## src/rtl/imem_loader_pkg.sv

```systemverilog
// Shared loader types and constants.
// Holds the FSM encoding, default region parameters and the count saturation helper.
package loader_pkg;

  localparam int unsigned DEF_LANE_B_BASE = 512;
  localparam int unsigned DEF_MAX_WORDS   = 512;
  localparam int unsigned BYTES_PER_WORD  = 4;

  typedef enum logic [2:0] {
    S_IDLE  = 3'd0,
    S_RECV  = 3'd1,
    S_WRITE = 3'd2,
    S_CHECK = 3'd3,
    S_DONE  = 3'd4
  } state_t;

  // Clamp a requested word count to the per-lane image limit.
  function automatic logic [9:0] sat_count(
    input logic [9:0]  n,
    input int unsigned max
  );
    if (32'(n) > max) return 10'(max);
    return n;
  endfunction

endpackage

```

## src/rtl/imem_loader_if.sv

```systemverilog
// Loader bus: load request, byte stream in, memory write port and status out.
// master = host/driver side, slave = loader side.
interface imem_loader_if;
  logic        start;
  logic        lane;
  logic [9:0]  word_count;
  logic        in_valid;
  logic [7:0]  in_data;
  logic        in_ready;
  logic        mem_we;
  logic [31:0] mem_addr;
  logic [31:0] mem_wdata;
  logic        busy;
  logic        cpu_hold;
  logic        done;
  logic        chk_err;

  modport master (
    output start, lane, word_count, in_valid, in_data,
    input  in_ready, mem_we, mem_addr, mem_wdata,
    input  busy, cpu_hold, done, chk_err
  );

  modport slave (
    input  start, lane, word_count, in_valid, in_data,
    output in_ready, mem_we, mem_addr, mem_wdata,
    output busy, cpu_hold, done, chk_err
  );
endinterface

```

## src/rtl/imem_loader_packer.sv

```systemverilog
// byte_packer: gathers 4 stream bytes little-endian into a word.
// Ports: clr_i, byte_valid_i, byte_i in; word_o, word_valid_o (4th byte accepted) out.
module byte_packer
  import loader_pkg::*;
(
  input  logic        clk,
  input  logic        rst,
  input  logic        clr_i,
  input  logic        byte_valid_i,
  input  logic [7:0]  byte_i,
  output logic [31:0] word_o,
  output logic        word_valid_o
);

  logic [1:0]  cnt_q;
  logic [23:0] acc_q;

  // Shift right so the first byte ends up in bits 7:0; the 4th byte
  // is merged combinationally so the word is usable on its accept edge.
  assign word_o       = {byte_i, acc_q};
  assign word_valid_o = byte_valid_i &&
                        (cnt_q == 2'(BYTES_PER_WORD - 1));

  always_ff @(posedge clk or posedge rst) begin
    if (rst) begin
      cnt_q <= '0;
      acc_q <= '0;
    end else if (clr_i) begin
      cnt_q <= '0;
      acc_q <= '0;
    end else if (byte_valid_i) begin
      cnt_q <= cnt_q + 2'd1;
      acc_q <= {byte_i, acc_q[23:8]};
    end
  end

endmodule

```

## src/rtl/imem_loader.sv

```systemverilog
// Instruction-memory loader: streams an image into lane A/B, then checks an XOR checksum.
// Ports: clk, rst (async high), bus (slave modport: request, stream, mem write, status).
module imem_loader
  import loader_pkg::*;
#(
  parameter int unsigned LANE_B_BASE = DEF_LANE_B_BASE,
  parameter int unsigned MAX_WORDS   = DEF_MAX_WORDS
) (
  input logic          clk,
  input logic          rst,
  imem_loader_if.slave bus
);

  state_t      state_q;
  logic        lane_q;
  logic [9:0]  cnt_q;
  logic [9:0]  cnt_d;
  logic [9:0]  idx_q;
  logic [31:0] csum_q;
  logic        in_ready_q;
  logic        mem_we_q;
  logic [31:0] mem_addr_q;
  logic [31:0] mem_wdata_q;
  logic        busy_q;
  logic        done_q;
  logic        chk_err_q;

  logic        start_ok;
  logic        byte_ok;
  logic [31:0] word;
  logic        word_valid;
  logic [31:0] base;

  assign start_ok = (state_q == S_IDLE) && bus.start;
  assign byte_ok  = bus.in_valid && in_ready_q;
  assign cnt_d    = sat_count(bus.word_count, MAX_WORDS);
  assign base     = lane_q ? 32'(LANE_B_BASE) : 32'd0;

  byte_packer u_packer (
    .clk          (clk),
    .rst          (rst),
    .clr_i        (start_ok),
    .byte_valid_i (byte_ok),
    .byte_i       (bus.in_data),
    .word_o       (word),
    .word_valid_o (word_valid)
  );

  always_ff @(posedge clk or posedge rst) begin
    if (rst) begin
      state_q     <= S_IDLE;
      lane_q      <= 1'b0;
      cnt_q       <= '0;
      idx_q       <= '0;
      csum_q      <= '0;
      in_ready_q  <= 1'b0;
      mem_we_q    <= 1'b0;
      mem_addr_q  <= '0;
      mem_wdata_q <= '0;
      busy_q      <= 1'b0;
      done_q      <= 1'b0;
      chk_err_q   <= 1'b0;
    end else begin
      mem_we_q <= 1'b0;
      done_q   <= 1'b0;
      unique case (state_q)
        S_IDLE: begin
          if (bus.start) begin
            lane_q     <= bus.lane;
            cnt_q      <= cnt_d;
            idx_q      <= '0;
            csum_q     <= '0;
            chk_err_q  <= 1'b0;
            busy_q     <= 1'b1;
            in_ready_q <= 1'b1;
            state_q    <= (cnt_d == '0) ? S_CHECK : S_RECV;
          end
        end
        S_RECV: begin
          if (word_valid) begin
            in_ready_q  <= 1'b0;
            mem_we_q    <= 1'b1;
            mem_addr_q  <= base + 32'(idx_q);
            mem_wdata_q <= word;
            state_q     <= S_WRITE;
          end
        end
        S_WRITE: begin
          csum_q     <= csum_q ^ mem_wdata_q;
          idx_q      <= idx_q + 10'd1;
          in_ready_q <= 1'b1;
          state_q    <= (idx_q + 10'd1 == cnt_q) ? S_CHECK : S_RECV;
        end
        S_CHECK: begin
          if (word_valid) begin
            chk_err_q  <= (word != csum_q);
            in_ready_q <= 1'b0;
            done_q     <= 1'b1;
            state_q    <= S_DONE;
          end
        end
        S_DONE: begin
          busy_q  <= 1'b0;
          state_q <= S_IDLE;
        end
        default: state_q <= S_IDLE;
      endcase
    end
  end

  assign bus.in_ready  = in_ready_q;
  assign bus.mem_we    = mem_we_q;
  assign bus.mem_addr  = mem_addr_q;
  assign bus.mem_wdata = mem_wdata_q;
  assign bus.busy      = busy_q;
  assign bus.cpu_hold  = busy_q;
  assign bus.done      = done_q;
  assign bus.chk_err   = chk_err_q;

endmodule

```

## src/flat_wrapper.sv

```systemverilog
// flat-port wrapper written by rule: the top's interface ports become plain ports
module imem_loader_flat import loader_pkg::*;
#(
  parameter int unsigned LANE_B_BASE = DEF_LANE_B_BASE,
  parameter int unsigned MAX_WORDS   = DEF_MAX_WORDS
)
  (clk, rst, bus_start, bus_lane, bus_word_count, bus_in_valid, bus_in_data, bus_in_ready, bus_mem_we, bus_mem_addr, bus_mem_wdata, bus_busy, bus_cpu_hold, bus_done, bus_chk_err);
  imem_loader_if bus_i ();
  input logic clk;
  input logic rst;
  input wire logic [$bits(bus_i.start)-1:0] bus_start;
  input wire logic [$bits(bus_i.lane)-1:0] bus_lane;
  input wire logic [$bits(bus_i.word_count)-1:0] bus_word_count;
  input wire logic [$bits(bus_i.in_valid)-1:0] bus_in_valid;
  input wire logic [$bits(bus_i.in_data)-1:0] bus_in_data;
  output wire logic [$bits(bus_i.in_ready)-1:0] bus_in_ready;
  output wire logic [$bits(bus_i.mem_we)-1:0] bus_mem_we;
  output wire logic [$bits(bus_i.mem_addr)-1:0] bus_mem_addr;
  output wire logic [$bits(bus_i.mem_wdata)-1:0] bus_mem_wdata;
  output wire logic [$bits(bus_i.busy)-1:0] bus_busy;
  output wire logic [$bits(bus_i.cpu_hold)-1:0] bus_cpu_hold;
  output wire logic [$bits(bus_i.done)-1:0] bus_done;
  output wire logic [$bits(bus_i.chk_err)-1:0] bus_chk_err;
  assign bus_i.start = bus_start;
  assign bus_i.lane = bus_lane;
  assign bus_i.word_count = bus_word_count;
  assign bus_i.in_valid = bus_in_valid;
  assign bus_i.in_data = bus_in_data;
  assign bus_in_ready = bus_i.in_ready;
  assign bus_mem_we = bus_i.mem_we;
  assign bus_mem_addr = bus_i.mem_addr;
  assign bus_mem_wdata = bus_i.mem_wdata;
  assign bus_busy = bus_i.busy;
  assign bus_cpu_hold = bus_i.cpu_hold;
  assign bus_done = bus_i.done;
  assign bus_chk_err = bus_i.chk_err;
  imem_loader #(.LANE_B_BASE(LANE_B_BASE), .MAX_WORDS(MAX_WORDS)) u_core (.clk(clk), .rst(rst), .bus(bus_i));
endmodule
```

## config.mk

```make
export PLATFORM = ihp-sg13g2
export DESIGN_NAME = imem_loader_flat
export DESIGN_NICKNAME = d
export VERILOG_FILES = /design/src/rtl/imem_loader_pkg.sv /design/src/rtl/imem_loader_if.sv /design/src/rtl/imem_loader_packer.sv /design/src/rtl/imem_loader.sv /design/src/flat_wrapper.sv
export SDC_FILE = /design/constraint.sdc
export NUM_CORES = 1
export LEC_CHECK = 0
export BUFFER_PORTS_ARGS = -buffer_cell sg13g2_buf_2
export CORE_ASPECT_RATIO = 1.75
export CORE_MARGIN = 25
export CORE_UTILIZATION = 25
export CTS_CLUSTER_SIZE = 4
export DETAILED_ROUTE_END_ITERATION = 7
export GPL_TIMING_DRIVEN = 0
export PLACE_DENSITY = 0.37
export SLEW_MARGIN = 25
export SYNTH_ARGS = -nofsm -noshare
export SYNTH_HDL_FRONTEND = slang
export SYNTH_SLANG_ARGS = --single-unit
```

## constraint.sdc

```tcl
create_clock -name clk -period 5.8 [get_ports clk]
set_input_delay 1.16 -clock clk [delete_from_list [all_inputs] [get_ports clk]]
set_output_delay 1.16 -clock clk [all_outputs]
set_load 0.05 [all_outputs]
```

==> flow_summary_export.csv, run 1 <==
group,metric,value,unit
outcome,outcome,"finished with violations",
outcome,violations,"max-fanout violations",
cts,cts_sinks,130,
floorplan,start_util,0.254,
layout,fillerInstances,2931,
grt,grt_usage,0.0565,
power_and_ir_drop,p_per_area,311,nW/um^2
sta,fin_worst_skew,2.86,ps
floorplan,row_count,74,
grt,grt_overflow,0,
grt,grt_pass1_vias,5119,
synth,yosysWarnings,1,
synth,synth.avg_cell_area,19.0,sq um
floorplan,core,45000,sq um
detailed_routing,routed_wl,29500,um
synth,syn-cell-area,11400,sq um
layout,fin_util,0.329,
synth,yosysTopAreaCellShare,0.558,
cts,clock_latency,290,ps
synth,seq_area_frac_synth,0.558,
power_and_ir_drop,peakVddDrop,0.00441,V
worst_setup_path,crit_path_end_kind,"flop",
sta,max_freq,0.378,GHz
sta,fin_setup_tns,0,ps
floorplan,pin_count,93,
worst_setup_path,path_class,"input pin to flop",
sta,max_slew_margin,0.827,
synth,synth_most_common_cell,"dfrbpq_1",
detailed_routing,ant_nets,0,
grt,grt_max_degree,17,
sta,final-max-slew-violation-count,0,
worst_setup_path,cp-start-kind,"input pin",
synth,synthTopCellsByCount,"130 x dfrbpq_1, 102 x nand2_1, 68 x xor2_1",
place,place.gp.congestion,0.513,
synth,syn_inst,600,
detailed_routing,first_pass_iters,4,
synth,synth_top_flop_cell,"dfrbpq_1",
cts,worst_setup_hold_path_clk_slew,20,ps
worst_setup_path,critPathMaxFanout,8,
synth,yosysTopAreaCell,"dfrbpq_1",
sta,setup_viol,0,
synth,synthTopCellsByArea,"dfrbpq_1 56%, xor2_1 8.7%, mux2_1 7.6%, nand2_1 6.5%, nor2_1 2.9%",
layout,antenna_cells,0,
cts,cts_resized,0,
detailed_routing,viasPerCell,5.93,
detailed_routing,first_iter_violations,250,
cts,htree_levels,5,
layout,multi_input_area,4310,sq um
floorplan,die_h,333,um
sta,worstMarginPinSlew,434,ps
cts,postCtsSetupBuffers,0,
min_path,hold_class,"flop to flop",
cts,cts-root-buf,"buf_16",
sta,grt_setup_unrepaired,"false",
floorplan,dieArea,70300,sq um
layout,nNetsFinal,815,
layout,drive_gt1_frac,0.187,
sta,drv_fanout,1,
cts,numCtsBuffers,49,
sta,post-route-min-period,2650,ps
synth,synthDistinctLibCells,31,
detailed_routing,drc,0,
worst_setup_path,worstPathArrival,2810,ps
grt,antenna_found_initial,0,
sta,hold_viol,0,
cts,cts_buffer_depth,3,
cts,tritoncts,"done",
grt,grt_first_pass_wirelength,42200,um
worst_setup_path,required,5970,ps
sta,period_share,0.456,
floorplan,taps,0,
detailed_routing,wl_per_cell,37.2,um
flow_run,cap_violations,0,
detailed_routing,num_vias,4700,
layout,seq_area,6370,sq um
synth,ys_ff_latch,130,
layout,area_growth,29.7,%
floorplan,dieWidth,211,um
cts,postCtsHoldBufs,0,
place,dp_hpwl,23100,um
place,io_buffers,71,
worst_setup_path,r2r_slack,3840,ps
power_and_ir_drop,p_leak,1990,nW
## metal layers
metal   GRT usage  routed length, um  part of all wire  vias to the layer above
Metal3     0.0814              11900              0.40                       42
Metal1          -                  -                 -                     2428
Metal4          0                252            0.0085                        0
Metal2      0.152              17300              0.59                     2230
Metal5          0                  0                 0                        -
## logic make-up (layout without fill, tap and decap cells)
| group | Yosys count | in the layout | share of synthesized area |
|---|---|---|---|
| buffers and inverters | 69 | 241 | 0.0631 |
| other | 1 | 21 | 0.000636 |
| muxes | 48 | 48 | 0.0763 |
| and+or+nand+nor | 206 | 206 | 0.148 |
| AOI/OAI and AO/OA | 69 | 69 | 0.0553 |
| xor gates and xnor gates | 77 | 77 | 0.0980 |
| DFF | 130 | 130 | 0.558 |
## critical path, cell delays in order
cell	delay, ps
buf_2	60
nand4_1	100
buf_1	150
nor4_2	120
buf_4	160
buf_1	360
buf_8	180
buf_1	280
mux2_1	230
## where the power goes
group | internal (mW) | switching [mW]
registers | 1.70 | 0.190
clock network | 1.22 | 0.412
logic | 0.422 | 0.650
total | 3.35 | 1.25
## area by class of cell
cell class	count	share of cell area
Multi-Input combinational cell	400	0.291
Tie cell	21	0.0103
Inverter	7	0.00258
Clock buffer	49	0.150
Buffer	62	0.0461
Sequential cell	130	0.431
Clock inverter	2	0.000736
Timing Repair Buffer	121	0.0681
## path summary, 6_finish.rpt
kind	startpoint	to	depth (start not counted)
min in group asynchronous	rst	u_core.u_packer.acc_q[9]	4
min reg2reg	u_core.bus.mem_addr[10]	u_core.bus.mem_addr[10]	2
max reg2reg	u_core.bus.in_ready	u_core.bus.mem_wdata[4]	8
max	bus_in_valid	u_core.bus.mem_wdata[4]	9
min	u_core.bus.mem_addr[10]	u_core.bus.mem_addr[10]	2
max in group asynchronous	rst	u_core.bus.mem_wdata[23]	6
## stage by stage
| stage | instances | instance area [sq um] | setup WS (ps) | power, mW | hold slack, ps |
|---|---|---|---|---|---|
| final | 792 | 14800 | 3150 | 4.60 | 296 |
| after global routing | 792 | 14800 | 3000 | 4.79 | 304 |
| after CTS | 792 | 14800 | 3110 | 4.64 | 298 |
| after detailed placement | 741 | 12600 | 2800 | 2.99 | 288 |
| after global placement | 691 | 12200 | 1010 | 2.96 | 286 |
| after floorplan | 620 | 11600 | 2210 | 2.60 | 270 |
## sequential cells by signal, summed over array words and instances (netlist names)
signal	flops
u_core.lane_q	1
u_core.bus.in_ready	1
u_core.csum_q	32
u_core.cnt_q	10
u_core.state_q	3
u_core.bus.done	1
u_core.bus.chk_err	1
u_core.bus.busy	1
u_core.u_packer.acc_q	24
u_core.u_packer.cnt_q	2
u_core.bus.mem_wdata	32
u_core.bus.mem_we	1
u_core.bus.mem_addr	11
u_core.idx_q	10
## layout by cell type (no fill, tap or decap)
cell      synthesis  routed
dfrbpq_1        130     130
nand2_1         102     102
buf_1            40      90
buf_2             5      76
xor2_1           68      68
buf_16            0      49
mux2_1           48      48
nor2_1           45      45
a21oi_1          34      34
o21ai_1          32      32
tielo             1      21
nand2b_1         18      18
buf_8            11      11
nor4_1           11      11
inv_1             7       9
xnor2_1           9       9
nand4_1           7       7
buf_4             6       6
and2_1            4       4
a22oi_1           3       3
nand3_1           3       3
nor3_1            2       2
nand3b_1          2       2
and4_1            2       2
nor2_2            2       2
nor2b_1           2       2
nor4_2            1       1
and3_1            1       1
nor3_2            1       1
and4_2            1       1
or2_1             1       1
nor2b_2           1       1
No activity file was read; power rests on OpenSTA's default activity.
==> inputs of run 2 (changes only) <==
==> constraint.sdc (replaced) <==
create_clock -name clk -period 2.7 [get_ports clk]
set_input_delay 0.54 -clock clk [delete_from_list [all_inputs] [get_ports clk]]
set_output_delay 0.54 -clock clk [all_outputs]
set_load 0.05 [all_outputs]
==> run 2 against run 1 <==
Effect of this change:
- the run still ends with max-fanout violations unresolved
- global-route usage about the same
- cell count decreased by 0.13%
- power increased by 110%
- via count decreased by 0.47%
- critical endpoint is now u_core.bus.mem_wdata[17]
- largest power group unchanged
==> flow_summary_export.csv, run 2 (synthesized netlist as in run 1, its figures left out) <==
group,metric,value,unit
min_path,hold_path_depth,2,
worst_setup_path,path_class,"input pin to flop",
worst_setup_path,slowest_stage,"buf_1",
layout,multi_input_area,4310,sq um
floorplan,dieWidth,211,um
worst_setup_path,reg2reg_depth,8,
place,dp_hpwl,23200,um
cts,worst_setup_hold_path_clk_slew,20,ps
worst_setup_path,path_common_cell,"buf_1",
floorplan,start_util,0.254,
layout,antenna_cells,0,
detailed_routing,first_iter_violations,207,
detailed_routing,wl_metal2,16400,um
detailed_routing,viasPerCell,5.91,
worst_setup_path,path_cells,"buf_2 > nand4_1 > buf_1 > nor4_2 > buf_4 > buf_1 > buf_8 > buf_1 > mux2_1",
grt,grt_pass1_vias,5003,
grt,grt_first_pass_wirelength,41900,um
grt,grt_max_degree,17,
worst_setup_path,r2r_slack,760,ps
place,place.gp.congestion,0.503,
detailed_routing,routed_wl,29300,um
sta,max_slew_margin,0.836,
detailed_routing,wl_per_cell,37.0,um
layout,area_growth,29.6,%
worst_setup_path,cp_num_cells,9,
cts,postCtsHoldBufs,0,
sta,hold_viol,0,
cts,postCtsSetupBuffers,0,
worst_setup_path,cp-start-kind,"input pin",
floorplan,dieArea,70300,sq um
layout,fillerInstances,2917,
sta,worstMarginPinSlew,411,ps
detailed_routing,drc,0,
place,dp_cells,740,
layout,nNetsFinal,814,
layout,layout_commonest_cell,"dfrbpq_1",
floorplan,row_count,74,
flow_run,cap_violations,0,
grt,grt_overflow,0,
worst_setup_path,critPathMaxFanout,8,
worst_setup_path,max_stage_delay,350,ps
cts,cts_resized,0,
outcome,violations,"max-fanout violations",
worst_setup_path,rr_startpoint,"u_core.bus.in_ready",
detailed_routing,ant_nets,0,
worst_setup_path,reg2reg_to,"u_core.bus.mem_wdata[17]",
sta,period_share,0.742,
worst_setup_path,path_buf_inv,6,
floorplan,core,45000,sq um
power_and_ir_drop,peakVddDrop,0.00864,V
layout,layout.cells.non_filler,791,
grt,grt_usage,0.0561,
sta,max_freq,0.499,GHz
cts,cts_buffer_depth,3,
detailed_routing,first_pass_iters,4,
cts,cts-root-buf,"buf_16",
sta,fin_worst_skew,7.64,ps
floorplan,pin_count,93,
cts,numCtsBuffers,49,
worst_setup_path,startpoint,"bus_in_valid",
worst_setup_path,crit_path_end_kind,"flop",
cts,clock_latency,290,ps
sta,grt_setup_unrepaired,"false",
grt,antenna_found_initial,0,
layout,final_cell_mix,"130 x dfrbpq_1, 102 x nand2_1, 89 x buf_1",
worst_setup_path,required,2870,ps
layout,seq_area,6370,sq um
layout,final_area,14800,sq um
sta,final-max-slew-violation-count,0,
floorplan,taps,0,
power_and_ir_drop,p_per_area,666,nW/um^2
detailed_routing,metal4WireLength,797,um
detailed_routing,num_vias,4678,
place,io_buffers,71,
sta,setup_viol,0,
layout,drive_gt1_frac,0.188,
min_path,hold_class,"flop to flop",
power_and_ir_drop,p_leak,1990,nW
cts,htree_levels,5,
worst_setup_path,worstPathArrival,2170,ps
sta,fin_setup_tns,0,ps
sta,drv_fanout,1,
detailed_routing,wl_metal3,12000,um
cts,tritoncts,"done",
sta,post-route-min-period,2000,ps
outcome,outcome,"finished with violations",
place,post_dp_cell_area,12600,sq um
cts,cts_sinks,130,
layout,fin_util,0.329,
worst_setup_path,crit_family,"buffers and inverters",
floorplan,die_h,333,um
worst_setup_path,crit_end,"u_core.bus.mem_wdata[17]",
[run 2: cell types whose count changed in the layout (fill, tap and decap cells not counted)]
cell	delta
inv_2	+1
inv_1	-1
buf_1	-1
[run 2: routing by layer]
metal   part of all wire  GRT usage  vias up
Metal5                 0          0        -
Metal4             0.027    0.00203        0
Metal3              0.41     0.0826       42
Metal2              0.56      0.147     2209
Metal1                 -          -     2427
[run 2: power breakdown]
part           internal [mW]  total [mW]  switching [mW]
registers               3.66        4.06           0.406
logic                  0.906        2.28            1.37
clock network           2.63        3.50           0.878
total                   7.19        9.85            2.66
[run 2: how the worst min path moves through the flow]
stage / from / to
5_1_grt: u_core.bus.mem_addr[10] / u_core.bus.mem_addr[10]
4_1_cts: u_core.cnt_q[7] / u_core.cnt_q[7]
2_1_floorplan: u_core.cnt_q[4] / u_core.cnt_q[4]
3_5_place_dp: u_core.cnt_q[7] / u_core.cnt_q[7]
3_3_place_gp: u_core.cnt_q[1] / u_core.cnt_q[1]
6_report: u_core.bus.mem_addr[10] / u_core.bus.mem_addr[10]
[run 2: area by class of cell]
class                           instances  area share
Clock buffer                           49       0.150
Timing Repair Buffer                  120      0.0676
Sequential cell                       130       0.431
Clock inverter                          2    0.000736
Multi-Input combinational cell        400       0.292
Buffer                                 62      0.0461
Tie cell                               21      0.0103
Inverter                                7     0.00270
[run 2: tightest hold or removal path, cell delays in order (launching register included)]
cell and delay (ps):
dfrbpq_1 170, inv_1 30, o21ai_1 50
[run 2: through the flow]
stage / power [mW] / setup slack, ps / hold WS, ps
2_1_floorplan: 5.57 / 815 / 270
3_3_place_gp: 6.33 / 133 / 282
3_5_place_dp: 6.42 / 361 / 287
4_1_cts: 9.95 / 671 / 301
5_1_grt: 10.3 / 586 / 309
6_report: 9.85 / 696 / 296
==> inputs of run 3 (changes only) <==
--- a/config.mk
+++ b/config.mk
@@ -5,6 +5,7 @@
 export SDC_FILE = /design/constraint.sdc
 export NUM_CORES = 1
 export LEC_CHECK = 0
+export ABC_AREA = 1
 export BUFFER_PORTS_ARGS = -buffer_cell sg13g2_buf_2
 export CORE_ASPECT_RATIO = 1.75
 export CORE_MARGIN = 25
@@ -12,7 +13,7 @@
 export CTS_CLUSTER_SIZE = 4
 export DETAILED_ROUTE_END_ITERATION = 7
 export GPL_TIMING_DRIVEN = 0
-export PLACE_DENSITY = 0.37
+export PLACE_DENSITY = 0.39
 export SLEW_MARGIN = 25
 export SYNTH_ARGS = -nofsm -noshare
 export SYNTH_HDL_FRONTEND = slang
==> constraint.sdc (replaced) <==
create_clock -name clk -period 1.6 [get_ports clk]
set_input_delay 0.32 -clock clk [delete_from_list [all_inputs] [get_ports clk]]
set_output_delay 0.32 -clock clk [all_outputs]
set_load 0.05 [all_outputs]
==> run 3 against run 2 <==
Effect of this change:
- the flow still finishes with violations (max-fanout violations)
- global-route usage up 0.19 points
- worst hold slack worse by 170 ps
- clock skew fell by 2.0 ps
- sequential power is 8.1% higher
- critical endpoint is now u_core.u_packer.acc_q[13]
- largest power group unchanged
==> flow_summary_export.csv, run 3 <==
group,metric,value,unit
cts,numCtsBuffers,49,
synth,seq_area_frac_synth,0.571,
power_and_ir_drop,p_per_area,627,nW/um^2
sta,post-route-min-period,1470,ps
sta,period_share,0.916,
worst_setup_path,crit_path_end_kind,"flop",
min_path,holdCritStartpoint,"bus_word_count[6]",
sta,max_slew_margin,0.878,
sta,drv_fanout,1,
power_and_ir_drop,switchingPower,1.37,mW
worst_setup_path,reg2reg_to,"u_core.u_packer.acc_q[13]",
outcome,outcome,"finished with violations",
sta,hold_slack,128,ps
power_and_ir_drop,p_seq_frac,0.500,
worst_setup_path,startpoint,"u_core.state_q[2]",
sta,fin_setup_tns,0,ps
layout,area_growth,25.4,%
worst_setup_path,worstPathArrival,1700,ps
sta,fin_ws,134,ps
floorplan,core,43800,sq um
power_and_ir_drop,clkPwrFrac,0.475,
synth,yosysTopAreaCell,"dfrbpq_1",
sta,hold_viol,0,
worst_setup_path,required,1840,ps
power_and_ir_drop,p_int,7.39,mW
cts,postCtsHoldBufs,0,
worst_setup_path,reg2reg_depth,11,
worst_setup_path,cp-start-kind,"flop",
synth,synth_top_flop_cell,"dfrbpq_1",
cts,worst_setup_hold_path_clk_slew,30,ps
place,dp_cells,795,
grt,grt_overflow,0,
cts,clock_latency,370,ps
power_and_ir_drop,peakVddDrop,0.0182,V
cts,cts_sinks,130,
detailed_routing,first_pass_iters,4,
synth,synthTopCellsByCount,"130 x dfrbpq_1, 89 x nand2_1, 83 x o21ai_1",
synth,yosysWarnings,1,
power_and_ir_drop,switching_share,0.157,
cts,htree_levels,5,
grt,grt_usage,0.0580,
sta,max_freq,0.682,GHz
detailed_routing,wl_per_cell,34.8,um
synth,yosysTopAreaCellShare,0.571,
synth,ys_ff_latch,130,
detailed_routing,first_iter_violations,292,
detailed_routing,ant_nets,0,
grt,antenna_found_initial,0,
flow_run,cap_violations,0,
layout,antenna_cells,0,
power_and_ir_drop,p_leak,1940,nW
synth,synth.avg_cell_area,17.1,sq um
power_and_ir_drop,combPwrFrac,0.025,
grt,grt_max_degree,17,
cts,cts_buffer_depth,3,
detailed_routing,routed_wl,29700,um
place,post_dp_cell_area,12300,sq um
sta,fin_worst_skew,5.60,ps
floorplan,taps,0,
sta,worstMarginPinSlew,306,ps
cts,tritoncts,"done",
synth,synthTopCellsByArea,"dfrbpq_1 57%, o21ai_1 6.8%, nand2_1 5.8%, and3_1 3.6%, inv_1 3.4%",
detailed_routing,wl_metal2,17400,um
layout,layout.cells.non_filler,852,
floorplan,start_util,0.254,
sta,final-max-slew-violation-count,0,
cts,cts-root-buf,"buf_8",
place,io_buffers,71,
worst_setup_path,rr_startpoint,"u_core.state_q[2]",
synth,syn-cell-area,11200,sq um
layout,layout_commonest_cell,"dfrbpq_1",
detailed_routing,drc,0,
min_path,min_to,"u_core.cnt_q[6]",
outcome,violations,"max-fanout violations",
worst_setup_path,path_class,"flop to flop",
place,place.gp.congestion,0.497,
layout,final_area,14000,sq um
floorplan,pin_count,93,
sta,setup_viol,0,
grt,grt_pass1_vias,5489,
floorplan,row_count,73,
place,dp_slack,-507,ps
worst_setup_path,critPathMaxFanout,8,
layout,nNetsFinal,875,
synth,synth_most_common_cell,"dfrbpq_1",
min_path,hold_path_depth,3,
layout,final_cell_mix,"129 x dfrbpq_1, 87 x nand2_1, 83 x buf_2, 83 x o21ai_1, 80 x buf_1",
detailed_routing,metal4WireLength,797,um
floorplan,dieArea,69100,sq um
worst_setup_path,r2r_slack,130,ps
detailed_routing,wl_metal3,11500,um
layout,drive_gt1_frac,0.200,
detailed_routing,dr.max_layer_used,"Metal4",
detailed_routing,viasPerCell,6.17,
floorplan,die_h,329,um
synth,synthDistinctLibCells,31,
min_path,hold_class,"input pin to flop",
grt,grt_first_pass_wirelength,43300,um
floorplan,dieWidth,210,um
synth,syn_inst,654,
detailed_routing,num_vias,5259,
place,dp_hpwl,23700,um
==> run 3: changes by cell type in the layout (fill, tap and decap cells not counted), sizes merged, moves of 34 or more <==
cell / before / now
inv: 9 / 74
mux2: 48 / 7
nor2: 47 / 13
nor3: 3 / 41
o21ai: 32 / 83
xor2: 68 / 18
==> run 3: worst max-delay path by stage <==
stage / cells past startpoint / to / slack (ps)
6_report: 11 / u_core.u_packer.acc_q[13] / 130
5_1_grt: 10 / u_core.state_q[1] / -5
4_1_cts: 14 / u_core.csum_q[25] / 8
3_5_place_dp: 15 / u_core.csum_q[11] / -510
3_3_place_gp: 9 / u_core.bus.mem_wdata[15] / -40
2_1_floorplan: 12 / u_core.csum_q[13] / 250
==> run 3: stage by stage <==
stage           util  total power [mW]
3_5_place_dp   0.281              4.63
6_report       0.319              8.77
2_1_floorplan      -              4.56
4_1_cts        0.317              8.82
5_1_grt        0.319              9.01
3_3_place_gp   0.273              4.62
==> run 3: worst max-delay path, stage by stage, from the launching register on <==
cell and delay, ps:
dfrbpq_1 230, nor2_2 120, nand2_2 90, nor2_1 70, buf_4 140, inv_1 90
buf_2 100, buf_2 120, buf_2 120, buf_2 140, nand3_1 60, o21ai_1 60
==> run 3: layout make-up <==
class | count | area [sq um]
Fill cell | 2913 | 29900
Sequential cell | 130 | 6370
Multi-Input combinational cell | 398 | 3870
Clock buffer | 49 | 1500
Timing Repair Buffer | 127 | 1130
Buffer | 53 | 544
Inverter | 72 | 405
Tie cell | 21 | 152
Clock inverter | 2 | 10.9
==> run 3: metal layers <==
| layer | track usage | up-vias |
|---|---|---|
| Metal5 | 0 | - |
| Metal4 | 0.000633 | 0 |
| Metal3 | 0.0790 | 100 |
| Metal2 | 0.162 | 2502 |
| Metal1 | - | 2657 |
==> run 3: power by group through the flow <==
stage,Combinational [mW],Sequential [mW],Clock [mW]
finish,0.220,4.39,4.16
global route,0.242,4.39,4.38
CTS,0.218,4.39,4.21
detailed placement,0.217,4.42,0
global placement,0.202,4.42,0
floorplan,0.144,4.41,0
==> run 3: what timing repair did <==
item | CTS | global route
hold endpoints to repair | 0 | 0
resized for setup | 20 | 11
setup endpoints to repair | 57 | 64
setup buffers | 1 | 5
pin swaps | 0 | 3
==> run 3: kinds of logic after synthesis <==
group	share of synthesized area
AND/OR/NAND/NOR	0.188
multiplexers	0.0114
flip-flops	0.571
XOR/XNOR	0.0377
other	0.000651
buffers and inverters	0.0834
AO/OA/AOI/OAI	0.108
